$ cat src/rtl/dds_cosine_core.sv
// Phase-accumulator DDS producing a signed 8-bit cosine sample every clock.
// The cosine table is a 65-point quarter-wave ROM folded by the top two phase bits.
module dds_cosine_core #(
    parameter int PHASE_W = 32,
    parameter int OUT_W   = 8,
    parameter int LUT_AW  = 8
) (
    input  logic               clk,
    input  logic               reset_n,
    input  logic               sclr,
    input  logic [PHASE_W-1:0] pinc_in,
    input  logic [PHASE_W-1:0] poff_in,
    output logic [OUT_W-1:0]   cosine,
    output logic [PHASE_W-1:0] phase_out
);

    logic [PHASE_W-1:0] acc_r;
    logic [PHASE_W-1:0] phase_r;
    logic [OUT_W-1:0]   cosine_r;
    logic [PHASE_W-1:0] acc_next_s;
    logic [PHASE_W-1:0] phase_next_s;
    logic [OUT_W-1:0]   cosine_next_s;

    // round(127*cos(k*pi/128)) for k = 0..64
    function automatic logic [7:0] quarter_rom(input logic [6:0] k);
        logic [7:0] v;
        case (k)
            7'd0:  v = 8'd127; 7'd1:  v = 8'd127; 7'd2:  v = 8'd127; 7'd3:  v = 8'd127;
            7'd4:  v = 8'd126; 7'd5:  v = 8'd126; 7'd6:  v = 8'd126; 7'd7:  v = 8'd125;
            7'd8:  v = 8'd125; 7'd9:  v = 8'd124; 7'd10: v = 8'd123; 7'd11: v = 8'd122;
            7'd12: v = 8'd122; 7'd13: v = 8'd121; 7'd14: v = 8'd120; 7'd15: v = 8'd118;
            7'd16: v = 8'd117; 7'd17: v = 8'd116; 7'd18: v = 8'd115; 7'd19: v = 8'd113;
            7'd20: v = 8'd112; 7'd21: v = 8'd111; 7'd22: v = 8'd109; 7'd23: v = 8'd107;
            7'd24: v = 8'd106; 7'd25: v = 8'd104; 7'd26: v = 8'd102; 7'd27: v = 8'd100;
            7'd28: v = 8'd98;  7'd29: v = 8'd96;  7'd30: v = 8'd94;  7'd31: v = 8'd92;
            7'd32: v = 8'd90;  7'd33: v = 8'd88;  7'd34: v = 8'd85;  7'd35: v = 8'd83;
            7'd36: v = 8'd81;  7'd37: v = 8'd78;  7'd38: v = 8'd76;  7'd39: v = 8'd73;
            7'd40: v = 8'd71;  7'd41: v = 8'd68;  7'd42: v = 8'd65;  7'd43: v = 8'd63;
            7'd44: v = 8'd60;  7'd45: v = 8'd57;  7'd46: v = 8'd54;  7'd47: v = 8'd51;
            7'd48: v = 8'd49;  7'd49: v = 8'd46;  7'd50: v = 8'd43;  7'd51: v = 8'd40;
            7'd52: v = 8'd37;  7'd53: v = 8'd34;  7'd54: v = 8'd31;  7'd55: v = 8'd28;
            7'd56: v = 8'd25;  7'd57: v = 8'd22;  7'd58: v = 8'd19;  7'd59: v = 8'd16;
            7'd60: v = 8'd12;  7'd61: v = 8'd9;   7'd62: v = 8'd6;   7'd63: v = 8'd3;
            7'd64: v = 8'd0;
            default: v = 8'd0;
        endcase
        return v;
    endfunction

    // Folding keeps LUT(256-i)=LUT(i) and LUT(128+i)=-LUT(i) exact by construction
    function automatic logic [7:0] cos_lut(input logic [7:0] idx);
        logic [6:0] k;
        logic [6:0] k_mirror;
        logic [7:0] v;
        k        = {1'b0, idx[5:0]};
        k_mirror = 7'd64 - k;
        case (idx[7:6])
            2'd0:    v = quarter_rom(k);
            2'd1:    v = 8'd0 - quarter_rom(k_mirror);
            2'd2:    v = 8'd0 - quarter_rom(k);
            2'd3:    v = quarter_rom(k_mirror);
            default: v = 8'd0;
        endcase
        return v;
    endfunction

    // Next-state: clear overrides accumulation; phase and cosine use pre-update state
    always_comb begin
        acc_next_s    = acc_r;
        phase_next_s  = phase_r;
        cosine_next_s = cosine_r;
        if (sclr) begin
            acc_next_s    = '0;
            phase_next_s  = '0;
            cosine_next_s = '0;
        end else begin
            acc_next_s    = acc_r + pinc_in;
            phase_next_s  = acc_r + poff_in;
            cosine_next_s = OUT_W'(cos_lut(phase_r[PHASE_W-1 -: LUT_AW]));
        end
    end

    // State registers with asynchronous clear
    always_ff @(posedge clk or negedge reset_n) begin
        if (!reset_n) begin
            acc_r    <= '0;
            phase_r  <= '0;
            cosine_r <= '0;
        end else begin
            acc_r    <= acc_next_s;
            phase_r  <= phase_next_s;
            cosine_r <= cosine_next_s;
        end
    end

    assign cosine    = cosine_r;
    assign phase_out = phase_r;

endmodule

$ cat config.mk
export PLATFORM = asap7
export DESIGN_NAME = dds_cosine_core
export DESIGN_NICKNAME = d
export VERILOG_FILES = /design/src/rtl/dds_cosine_core.sv
export SDC_FILE = /design/constraint.sdc
export NUM_CORES = 1
export LEC_CHECK = 0
export BUFFER_PORTS_ARGS = -buffer_cell BUFx2_ASAP7_75t_R
export CAP_MARGIN = 5
export CORE_ASPECT_RATIO = 0.6
export CORE_UTILIZATION = 35
export CORNER = TC
export DETAILED_ROUTE_END_ITERATION = 12
export MAX_ROUTING_LAYER = M5
export PLACE_DENSITY_LB_ADDON = 0.05
export SLEW_MARGIN = 20
export SYNTH_ARGS = -nofsm -noshare
export SYNTH_HDL_FRONTEND = slang
export SYNTH_SLANG_ARGS = --single-unit
$ cat constraint.sdc
# times in ps, capacitances in fF
create_clock -name clk -period 530 [get_ports clk]
set_input_delay 79.5 -clock clk [delete_from_list [all_inputs] [get_ports clk]]
set_output_delay 79.5 -clock clk [all_outputs]
set_load 10 [all_outputs]
Word-level counts from Yosys, hierarchy flattened
Memory sizes are Yosys's and may differ from the RTL's.
Index checks and enable logic that the tools add are counted.
{ "totals": {"memories": 4, "in_bits": 67, "out_inout_bits": 40, "rom_bits": 2688, "reg_bits": 72} }
{ "classes": {"n_mux": 8, "reduce_logical": 1, "addsub": 5, "n_eq_ne": 3} }
{ "mem_list": {"columns": ["name", "depth", "width", "rd", "rd_ports_with_merged_regs", "wr", "line_no", "source"], "rows": [
  ["(no name shown)", 128, 7, 1, 0, 0, "27", "case (k)"],
  ["(no name shown)", 128, 7, 1, 0, 0, "27", null],
  ["(no name shown)", 64, 7, 1, 0, 0, "27", null],
  ["(no name shown)", 64, 7, 1, 0, 0, "27", null]
]} }
{ "op_table": {"columns": ["op", "count"], "rows": [
  ["adder 32 bit", 2],
  ["two-way mux 32 bit", 2],
  ["two-way mux 8 bit", 5],
  ["one-hot mux 8 bit (4 select lines)", 1],
  ["subtractor 1 x 8 -> 8 bit (first input constant)", 2],
  ["subtractor 7 x 6 -> 7 bit (first input constant)", 1],
  ["== test 2 bit (second input constant)", 2],
  ["== test 2 x 1 -> 1 bit (second input constant)", 1],
  ["zero test 2 bit", 1]
]} }

Logic depth before layout (Yosys ltp)
Gate-level depths: netlist of the first run.
An unclocked memory read counts as a cell.
{ "depth": {"word_depth": 7, "depth_mapped": 13, "depth_no_buf": 13} }

Worst setup path after synthesis of the first run
No wires, ideal clock.
{ "synth_path": {"kind": "register -> register", "from": "register acc_r[0]", "to": "register phase_r[22], in the netlist phase_out[22]", "stages_incl_launch_ff": 14, "path_slack_ps": 75.2, "period_less_slack_ps": 454.8, "path_buffers": 0, "t_arrival_ps": 434.0, "cell_sequence": "DFFASRHQNx1 -> INVx1 -> AND2x2 -> FAx1 -> NAND2x1 -> AO221x1 -> AOI221x1 -> OA33x2 -> OR3x1 -> NAND2x1 -> AO21x1 -> AND3x1 -> OR3x1 -> AND3x1"} }
{ "synth_via": {"elab_chain_cells": 2} }
{ "synth_lines": {"columns": ["element", "line_no", "source"], "rows": [
  ["start: declaration", "17", "logic [PHASE_W-1:0] acc_r;"],
  ["start signal: assignment", "90", "acc_r <= acc_next_s;"],
  ["adder 32 bit", "78", "phase_next_s = acc_r + poff_in;"],
  ["two-way mux 32 bit", "72", "if (sclr) begin"],
  ["named net phase_next_s[22]", "21", "logic [PHASE_W-1:0] phase_next_s;"],
  ["end signal: assignment", "91", "phase_r <= phase_next_s;"],
  ["end: declaration", "18", "logic [PHASE_W-1:0] phase_r;"]
]} }
The timed path passes the listed nets, and every way through them passes these cells.

Worst setup path after layout of the first run
Ends and elaborated chain as after synthesis.

==> results of run 1 <==
## path summary, 6_finish.rpt
kind                               startpoint                       to  slack (ps)
max reg2reg                acc_r[0]$_DFF_PN0_  phase_out[22]$_DFF_PN0_          45
min in group clk                   poff_in[1]   phase_out[1]$_DFF_PN0_          59
max in group asynchronous             reset_n      cosine[4]$_DFF_PN0_         405
max                        acc_r[0]$_DFF_PN0_  phase_out[22]$_DFF_PN0_          45
min                                   reset_n      acc_r[19]$_DFF_PN0_          25
min reg2reg                acc_r[0]$_DFF_PN0_   phase_out[0]$_DFF_PN0_         100
## where the power goes
group | internal (W) | switching [W]
Sequential | 0.000234 | 0.0000895
Combinational | 0.000686 | 0.000730
Clock | 0.0000915 | 0.0000648
Total | 0.00101 | 0.000884
## cells by family (layout without fill, tap and decap cells)
| group | Yosys count | in the layout |
|---|---|---|
| and+or+nand+nor | 331 | 331 |
| DFF | 72 | 72 |
| buffers and inverters | 171 | 266 |
| other | 1 | 72 |
| AOI/OAI and AO/OA | 267 | 267 |
| xor gates and xnor gates | 113 | 113 |
| adders and majority gates | 47 | 47 |
## per-layer routing
layer	vias up	track usage	part of all wire	routed length, µm
M1	3628	-	-	-
M2	5203	0.233	0.51	1510
M3	393	0.140	0.40	1210
M4	92	0.0246	0.062	186
M5	0	0.0164	0.027	81
M6	0	-	0	0
M7	-	-	0	0
## worst register-to-register path, delay by kind of cell (launching register included)
kind                       cells  stage delay [ps]
and+or+nand+nor                7              192
AOI/OAI and AO/OA              4              139
DFF                            1               69
buffers and inverters          1               36
adders and majority gates      1               31
## registers in the layout, indices dropped and copies added, names as in the netlist
name	count
acc_r	32
cosine	8
phase_out	32
## stage by stage
step                      setup slack (ps)  power, W  utilization
final                                 44.9   0.00190        0.397
after global routing                  29.0   0.00197        0.397
after CTS                             43.5   0.00190        0.397
after detailed placement              46.1   0.00174        0.389
after global placement                51.7   0.00175        0.389
after floorplan                       75.2   0.00157            -
## layout by cell type, fill, tap and decap left out, types with 2 or more instances in the layout
cell	n
OA21x2	60
AO21x1	79
AO221x1	13
TIEHIx1	72
BUFx8	13
OR4x1	6
AND4x1	10
AO22x1	11
AOI21x1	21
AND3x1	32
AOI22x1	10
XNOR2x2	89
AOI211x1	3
AOI221x1	7
NAND3x1	4
MAJx2	45
OR2x2	24
BUFx3	15
OA31x2	2
OA211x2	19
BUFx6f	2
NOR2x1	28
BUFx2	106
AO32x1	8
FAx1	2
NAND2x1	82
INVx1	124
INVx2	4
NOR3x1	2
OAI21x1	20
OR3x1	35
AND2x2	106
OA221x2	2
XOR2x2	24
AO31x2	3
AO211x2	2
DFFASRHQNx1	72
## area by class of cell
| class | count | area share |
|---|---|---|
| Multi-Input combinational cell | 758 | 0.625 |
| Tap cell | 106 | 0.0227 |
| Sequential cell | 72 | 0.201 |
| Clock buffer | 14 | 0.0182 |
| Clock inverter | 1 | 0.000643 |
| Tie cell | 72 | 0.0231 |
| Timing Repair Buffer | 123 | 0.0686 |
| Inverter | 128 | 0.0416 |
==> impl_metrics.env, run 1 <==
export IMPL_synth_adder_area_share=0.0520
export IMPL_path_class="reg2reg"
export IMPL_arrival_ps=523
export IMPL_setup_violations=0
export IMPL_dr_first_iter_drc_count=279
export IMPL_p_leak_nw=99.1
export IMPL_start_util=0.354
export IMPL_routed_wl_mm=2.98
export IMPL_synth_seq_cells=72
export IMPL_ys_seq_area_frac=0.225
export IMPL_wl_per_cell_um=2.34
export IMPL_path_clk_slew_ps=17
export IMPL_antenna_cells=0
export IMPL_worstPathCellList="INVx1 -> AND2x2 -> FAx1 -> NAND2x1 -> AO221x1 -> AOI221x1 -> OA33x2 -> OR3x1 -> NAND2x1 -> AO21x1 -> AND3x1 -> OR3x1 -> AND3x1"
export IMPL_maxCapViolCount=0
export IMPL_start_kind="flip-flop"
export IMPL_via_per_inst=7.31
export IMPL_htreeDepth=3
export IMPL_vias=9316
export IMPL_yosysTopAreaCell="DFFASRHQNx1"
export IMPL_period_minus_slack_ps=485
export IMPL_die_h_um=16.4
export IMPL_syn2layout_area_growth_pct=12.1
export IMPL_clockBufferDepth=2
export IMPL_grt_util_all_layers=0.110
export IMPL_cp_depth=13
export IMPL_fillers=1852
export IMPL_cp_num_buf_inv=1
export IMPL_fin_tns_setup_ps=0
export IMPL_instances_no_fill=1274
export IMPL_clockRootBuffer="BUFx8"
export IMPL_ff2ff_path_depth=13
export IMPL_post_cts_setup_buffers=0
export IMPL_grt_pass1_vias=8170
export IMPL_ios=107
export IMPL_synth_area_um2=121
export IMPL_dp_cells=1259
export IMPL_grt_pass1_wl_mm=4.49
export IMPL_die_w_um=26.0
export IMPL_p_per_area_nw_per_um2=13900
export IMPL_yosys_warnings=1
export IMPL_netlist_area_leader_share=0.225
export IMPL_hold_class="in2async"
export IMPL_cts_buffers=9
export IMPL_die_area_um2=428
export IMPL_fin_area_um2=136
export IMPL_drive_above_1_share=0.449
export IMPL_crit_fanout=6
export IMPL_dr_pass1_iters=4
export IMPL_grt_ovfl_total=0
export IMPL_synth_commonest_cells="INVx1, AND2x2, XNOR2x2"
export IMPL_yosysMostFrequentCell="INVx1"
export IMPL_crit_path_max_incr_delay_ps=69
export IMPL_tightest_slew_ps=145
export IMPL_syn_inst=1002
export IMPL_clkSinkCount=72
export IMPL_core_um2=343
export IMPL_grt_max_degree=61
export IMPL_synthArstFlopShare=1.00
export IMPL_dpl_cell_area_um2=134
export IMPL_rsz0062_at_grt="no"
export IMPL_fmax_mhz=2060
export IMPL_finalNetCount=1233
export IMPL_clk_latency_ps=56
export IMPL_relSlewSlack=0.546
export IMPL_cts_tree="done"
export IMPL_synth_xor_area_frac=0.149
export IMPL_place_gp_congestion=0.648
export IMPL_synth_ff_type="DFFASRHQNx1"
export IMPL_synth_top_cells_by_area="DFFASRHQNx1, XNOR2x2, AND2x2"
export IMPL_syn_avg_cell_area_um2=0.121
export IMPL_postCtsHoldBufs=0
export IMPL_yosys_cell_types_count=45
export IMPL_holdWs_ps=24.6
export IMPL_place_hpwl_mm=2.37
export IMPL_multi_input_area_um2=85.0
export IMPL_final_hold_violation_count=0
export IMPL_synth_compound_gate_area_share=0.254
export IMPL_synth_comb_area_leader="compound AO/OA/AOI/OAI gates"
export IMPL_slew_violations=0
export IMPL_drtAntennaViolNets=0
export IMPL_clock_skew_ps=3.40
export IMPL_outcome="complete, no violations"
export IMPL_vdd_drop_max_mv=2.54
export IMPL_io_buffer_count=106
export IMPL_cts_resized=0
export IMPL_end_kind="flip-flop"
export IMPL_rows=53
export IMPL_path_delay_family="simple AND/OR/NAND/NOR gates"
export IMPL_finalCritPeriodShare=0.915
export IMPL_seq_area_um2=27.3
export IMPL_drc=0
export IMPL_crit_required_ps=568
export IMPL_yosys_area_share_simple=0.245
export IMPL_slowest_stage="DFFASRHQNx1"
Note: power is estimated with default switching activity, not from simulation.
==> inputs of run 2 (changes only) <==
--- a/config.mk
+++ b/config.mk
@@ -10,6 +10,7 @@
 export CORE_ASPECT_RATIO = 0.6
 export CORE_UTILIZATION = 35
 export CORNER = TC
+export CTS_BUF_LIST = BUFx4_ASAP7_75t_R BUFx8_ASAP7_75t_R BUFx16f_ASAP7_75t_R
 export DETAILED_ROUTE_END_ITERATION = 12
 export MAX_ROUTING_LAYER = M5
 export PLACE_DENSITY_LB_ADDON = 0.05
==> run 2 against run 1 <==
Hold slack gained 0.060 ps. Via count shrank 0.29%. Final cell count is the same. Critical path type unchanged.
==> impl_metrics.env, run 2 (same netlist as run 1, synthesis figures left out) <==
export IMPL_outcome="complete, no violations"
export IMPL_globalRoute_busiestLayer="M2"
export IMPL_power_frac_seq=0.171
export IMPL_setup_violations=0
export IMPL_final_hold_violation_count=0
export IMPL_rows=53
export IMPL_start_util=0.354
export IMPL_cts_resized=0
export IMPL_ff2ff_path_depth=13
export IMPL_clock_skew_ps=3.41
export IMPL_grt_max_degree=61
export IMPL_slowest_stage="DFFASRHQNx1"
export IMPL_grt_util_all_layers=0.110
export IMPL_r2r_slack_ps=45
export IMPL_fin_total_pwr_w=0.00189
export IMPL_drtAntennaViolNets=0
export IMPL_drc=0
export IMPL_drive_above_1_share=0.449
export IMPL_vdd_drop_max_mv=2.55
export IMPL_holdWs_ps=24.7
export IMPL_ios=107
export IMPL_worstReg2RegStart="acc_r[0]$_DFF_PN0_"
export IMPL_crit_fanout=6
export IMPL_clockBufferDepth=2
export IMPL_grt_pass1_wl_mm=4.49
export IMPL_core_um2=343
export IMPL_m2_usage=0.234
export IMPL_power_switching_w=0.000884
export IMPL_vias=9289
export IMPL_end_kind="flip-flop"
export IMPL_p_per_area_nw_per_um2=13900
export IMPL_relSlewSlack=0.549
export IMPL_via_per_inst=7.29
export IMPL_cp_num_buf_inv=1
export IMPL_antenna_cells=0
export IMPL_grt_pass1_vias=8167
export IMPL_reg2reg_to="phase_out[22]$_DFF_PN0_"
export IMPL_crit_path_max_incr_delay_ps=69
export IMPL_die_w_um=26.0
export IMPL_utilization=0.396
export IMPL_period_minus_slack_ps=485
export IMPL_place_hpwl_mm=2.37
export IMPL_clockRootBuffer="BUFx8"
export IMPL_clkSinkCount=72
export IMPL_post_cts_setup_buffers=0
export IMPL_htreeDepth=3
export IMPL_grt_ovfl_total=0
export IMPL_mostFrequentLayoutCells="INVx1, AND2x2, BUFx2"
export IMPL_fillers=1853
export IMPL_crit_required_ps=568
export IMPL_arrival_ps=523
export IMPL_cts_buffers=9
export IMPL_worstPathCellList="INVx1 -> AND2x2 -> FAx1 -> NAND2x1 -> AO221x1 -> AOI221x1 -> OA33x2 -> OR3x1 -> NAND2x1 -> AO21x1 -> AND3x1 -> OR3x1 -> AND3x1"
export IMPL_final_common_cell="INVx1"
export IMPL_io_buffer_count=106
export IMPL_tightest_slew_ps=144
export IMPL_maxCapViolCount=0
export IMPL_routed_wl_mm=2.97
export IMPL_gr_usage_m4=0.0246
export IMPL_dr_first_iter_drc_count=294
export IMPL_die_area_um2=428
export IMPL_intPower_w=0.00100
export IMPL_path_class="reg2reg"
export IMPL_finalNetCount=1233
export IMPL_path_delay_family="simple AND/OR/NAND/NOR gates"
export IMPL_postCtsHoldBufs=0
export IMPL_m3_usage=0.140
export IMPL_p_sw_frac=0.468
export IMPL_p_comb_frac=0.750
export IMPL_die_h_um=16.4
export IMPL_cts_tree="done"
export IMPL_fmax_mhz=2060
export IMPL_rsz0062_at_grt="no"
export IMPL_wl_per_cell_um=2.33
export IMPL_p_leak_nw=98.9
export IMPL_clk_latency_ps=56
export IMPL_dr_pass1_iters=4
export IMPL_start_kind="flip-flop"
export IMPL_path_clk_slew_ps=17
export IMPL_hold_class="in2async"
export IMPL_slew_violations=0
export IMPL_place_gp_congestion=0.648
export IMPL_syn2layout_area_growth_pct=12.0
export IMPL_pwr_share_clk=0.079
export IMPL_fin_tns_setup_ps=0
export IMPL_finalCritPeriodShare=0.915
==> run 2: layout make-up <==
class / instances / area (µm²) / share of cell area
multi-input combinational: 758 / 85.0 / 0.625
timing repair buffer: 123 / 9.33 / 0.0686
sequential: 72 / 27.3 / 0.201
clock buffer: 13 / 2.27 / 0.0167
tap: 106 / 3.09 / 0.0227
tie: 72 / 3.15 / 0.0232
inverter: 128 / 5.66 / 0.0416
clock inverter: 2 / 0.146 / 0.00107
==> run 2: power groups by stage <==
stage | logic [W] | clock network (W) | registers [W]
after floorplan | 0.00129 | 0 | 0.000284
after global placement | 0.00142 | 0 | 0.000327
after detailed placement | 0.00142 | 0 | 0.000328
after CTS | 0.00142 | 0.000153 | 0.000324
after global routing | 0.00148 | 0.000158 | 0.000330
final | 0.00142 | 0.000149 | 0.000323
==> run 2: metal layers <==
metal  vias to the layer above  wire length [µm]
M7                           -                 0
M6                           0                 0
M5                           0                80
M4                          90               190
M3                         390              1200
M2                        5181              1500
M1                        3628                 -
==> run 2: worst max-delay path by stage <==
| stage | startpoint | endpoint | slack (ps) | cells past startpoint |
|---|---|---|---|---|
| after floorplan | acc_r[0]$_DFF_PN0_ | phase_out[22]$_DFF_PN0_ | 75 | 13 |
| after global placement | acc_r[0]$_DFF_PN0_ | phase_out[22]$_DFF_PN0_ | 52 | 13 |
| after detailed placement | acc_r[0]$_DFF_PN0_ | phase_out[22]$_DFF_PN0_ | 46 | 13 |
| after CTS | acc_r[0]$_DFF_PN0_ | phase_out[22]$_DFF_PN0_ | 43 | 13 |
| after global routing | acc_r[0]$_DFF_PN0_ | phase_out[22]$_DFF_PN0_ | 29 | 13 |
| final | acc_r[0]$_DFF_PN0_ | phase_out[22]$_DFF_PN0_ | 45 | 13 |
==> run 2: per-stage QoR <==
stage | worst slack, ps | cells | cell area (µm²)
after floorplan | 75.2 | 1073 | 125
after global placement | 51.7 | 1259 | 134
after detailed placement | 46.1 | 1259 | 134
after CTS | 43.5 | 1274 | 136
after global routing | 29.0 | 1274 | 136
final | 44.9 | 1274 | 136
==> inputs of run 3 (changes only) <==
--- a/config.mk
+++ b/config.mk
@@ -13,7 +13,7 @@
 export CTS_BUF_LIST = BUFx4_ASAP7_75t_R BUFx8_ASAP7_75t_R BUFx16f_ASAP7_75t_R
 export DETAILED_ROUTE_END_ITERATION = 12
 export MAX_ROUTING_LAYER = M5
-export PLACE_DENSITY_LB_ADDON = 0.05
+export PLACE_DENSITY_LB_ADDON = 0.2
 export SLEW_MARGIN = 20
 export SYNTH_ARGS = -nofsm -noshare
 export SYNTH_HDL_FRONTEND = slang
==> run 3 against run 2 <==
Utilization fell by 0.055 points. Die area unchanged. Non-clock buffer count down 1. Largest power group unchanged. Final cell count is the same. First-iteration DRC count shrank 36%.
==> impl_metrics.env, run 3 (same netlist as run 1, synthesis figures left out) <==
export IMPL_ios=107
export IMPL_ff2ff_path_depth=13
export IMPL_clockRootBuffer="BUFx8"
export IMPL_holdWs_ps=42.9
export IMPL_fillers=1808
export IMPL_grt_pass1_wl_mm=4.33
export IMPL_mostFrequentLayoutCells="INVx1, AND2x2, BUFx2"
export IMPL_cts_buffers=9
export IMPL_drive_above_1_share=0.449
export IMPL_post_cts_setup_buffers=0
export IMPL_crit_fanout=6
export IMPL_drc=0
export IMPL_clock_skew_ps=4.19
export IMPL_period_minus_slack_ps=484
export IMPL_m3_length_mm=1.20
export IMPL_vdd_drop_max_mv=2.62
export IMPL_grt_ovfl_total=0
export IMPL_multi_input_area_um2=85.0
export IMPL_instances_no_fill=1274
export IMPL_rows=53
export IMPL_cts_resized=0
export IMPL_place_gp_congestion=0.625
export IMPL_final_common_cell="INVx1"
export IMPL_end_kind="flip-flop"
export IMPL_final_hold_violation_count=0
export IMPL_wl_per_cell_um=2.20
export IMPL_path_clk_slew_ps=19
export IMPL_finalCritPeriodShare=0.914
export IMPL_grt_pass1_vias=8268
export IMPL_rsz0062_at_grt="no"
export IMPL_outcome="complete, no violations"
export IMPL_start_kind="flip-flop"
export IMPL_finalNetCount=1232
export IMPL_utilization=0.396
export IMPL_dr_pass1_iters=4
export IMPL_htreeDepth=3
export IMPL_grt_max_degree=40
export IMPL_place_hpwl_mm=2.23
export IMPL_tightest_slew_ps=189
export IMPL_arrival_ps=523
export IMPL_fmax_mhz=2060
export IMPL_maxCapViolCount=0
export IMPL_core_um2=343
export IMPL_io_buffer_count=106
export IMPL_dp_cells=1258
export IMPL_worst_slack_ps=45.7
export IMPL_seq_area_um2=27.3
export IMPL_r2r_slack_ps=46
export IMPL_die_area_um2=428
export IMPL_reg2reg_to="phase_out[22]$_DFF_PN0_"
export IMPL_path_class="reg2reg"
export IMPL_syn2layout_area_growth_pct=11.8
export IMPL_fin_tns_setup_ps=0
export IMPL_drtAntennaViolNets=0
export IMPL_pre_cts_ws_ps=47.0
export IMPL_clockBufferDepth=2
export IMPL_p_per_area_nw_per_um2=13800
export IMPL_worstReg2RegStart="acc_r[0]$_DFF_PN0_"
export IMPL_wl_m4_um=181
export IMPL_dr_first_iter_drc_count=189
export IMPL_cts_tree="done"
export IMPL_via_per_inst=7.28
export IMPL_relSlewSlack=0.409
export IMPL_die_w_um=26.0
export IMPL_wl_m2_mm=1.34
export IMPL_p_leak_nw=98.7
export IMPL_hold_class="in2async"
export IMPL_antenna_cells=0
export IMPL_clkSinkCount=72
export IMPL_routed_wl_mm=2.81
export IMPL_start_util=0.354
export IMPL_grt_util_all_layers=0.104
export IMPL_vias=9272
export IMPL_postCtsHoldBufs=0
export IMPL_die_h_um=16.4
export IMPL_setup_violations=0
export IMPL_clk_latency_ps=58
export IMPL_crit_required_ps=569
export IMPL_slew_violations=0
run 3: how the worst max path moves through the flow:
stage / slack [ps] / cells after the start / from / endpoint
floorplan: 75 / 13 / acc_r[0]$_DFF_PN0_ / phase_out[22]$_DFF_PN0_
global placement: 52 / 13 / acc_r[0]$_DFF_PN0_ / phase_out[22]$_DFF_PN0_
detailed placement: 47 / 13 / acc_r[0]$_DFF_PN0_ / phase_out[22]$_DFF_PN0_
CTS: 43 / 13 / acc_r[0]$_DFF_PN0_ / phase_out[22]$_DFF_PN0_
global route: 26 / 13 / acc_r[0]$_DFF_PN0_ / phase_out[22]$_DFF_PN0_
finish: 46 / 13 / acc_r[0]$_DFF_PN0_ / phase_out[22]$_DFF_PN0_
run 3: routing by layer:
metal  global-route usage  vias up  part of all wire
M7                      -        -                 0
M2                  0.214     5088              0.48
M1                      -     3627                 -
M5                 0.0172        0             0.032
M3                  0.141      463              0.43
M6                      -        0                 0
M4                 0.0213       94             0.064
run 3: per-stage QoR:
stage / instance area (µm²) / power (W)
after floorplan: 125 / 0.00157
after detailed placement: 134 / 0.00174
after CTS: 136 / 0.00188
final: 136 / 0.00188
after global placement: 134 / 0.00174
after global routing: 136 / 0.00195
run 3: final cells by class:
cell class | count | area share
flip-flops and latches | 72 | 0.201
well taps | 106 | 0.0228
clock buffers | 9 | 0.0116
clock inverters | 7 | 0.00505
inverters | 128 | 0.0417
multi-input cells | 758 | 0.626
tie cells | 72 | 0.0232
repair buffers | 122 | 0.0685
run 3: power by group:
part           leakage [nW]  internal [W]  total [W]  switching, W
sequential             11.7      0.000233   0.000323     0.0000897
combinational          84.0      0.000687    0.00141      0.000725
clock                  2.99     0.0000655   0.000141     0.0000757
run 3: worst max-delay path, cell delays in order (launching register included):
cell and delay, ps:
DFFASRHQNx1 70, INVx1 35, AND2x2 31, FAx1 31
NAND2x1 24, AO221x1 36, AOI221x1 25, OA33x2 49
OR3x1 37, NAND2x1 24, AO21x1 29, AND3x1 31
OR3x1 19, AND3x1 24
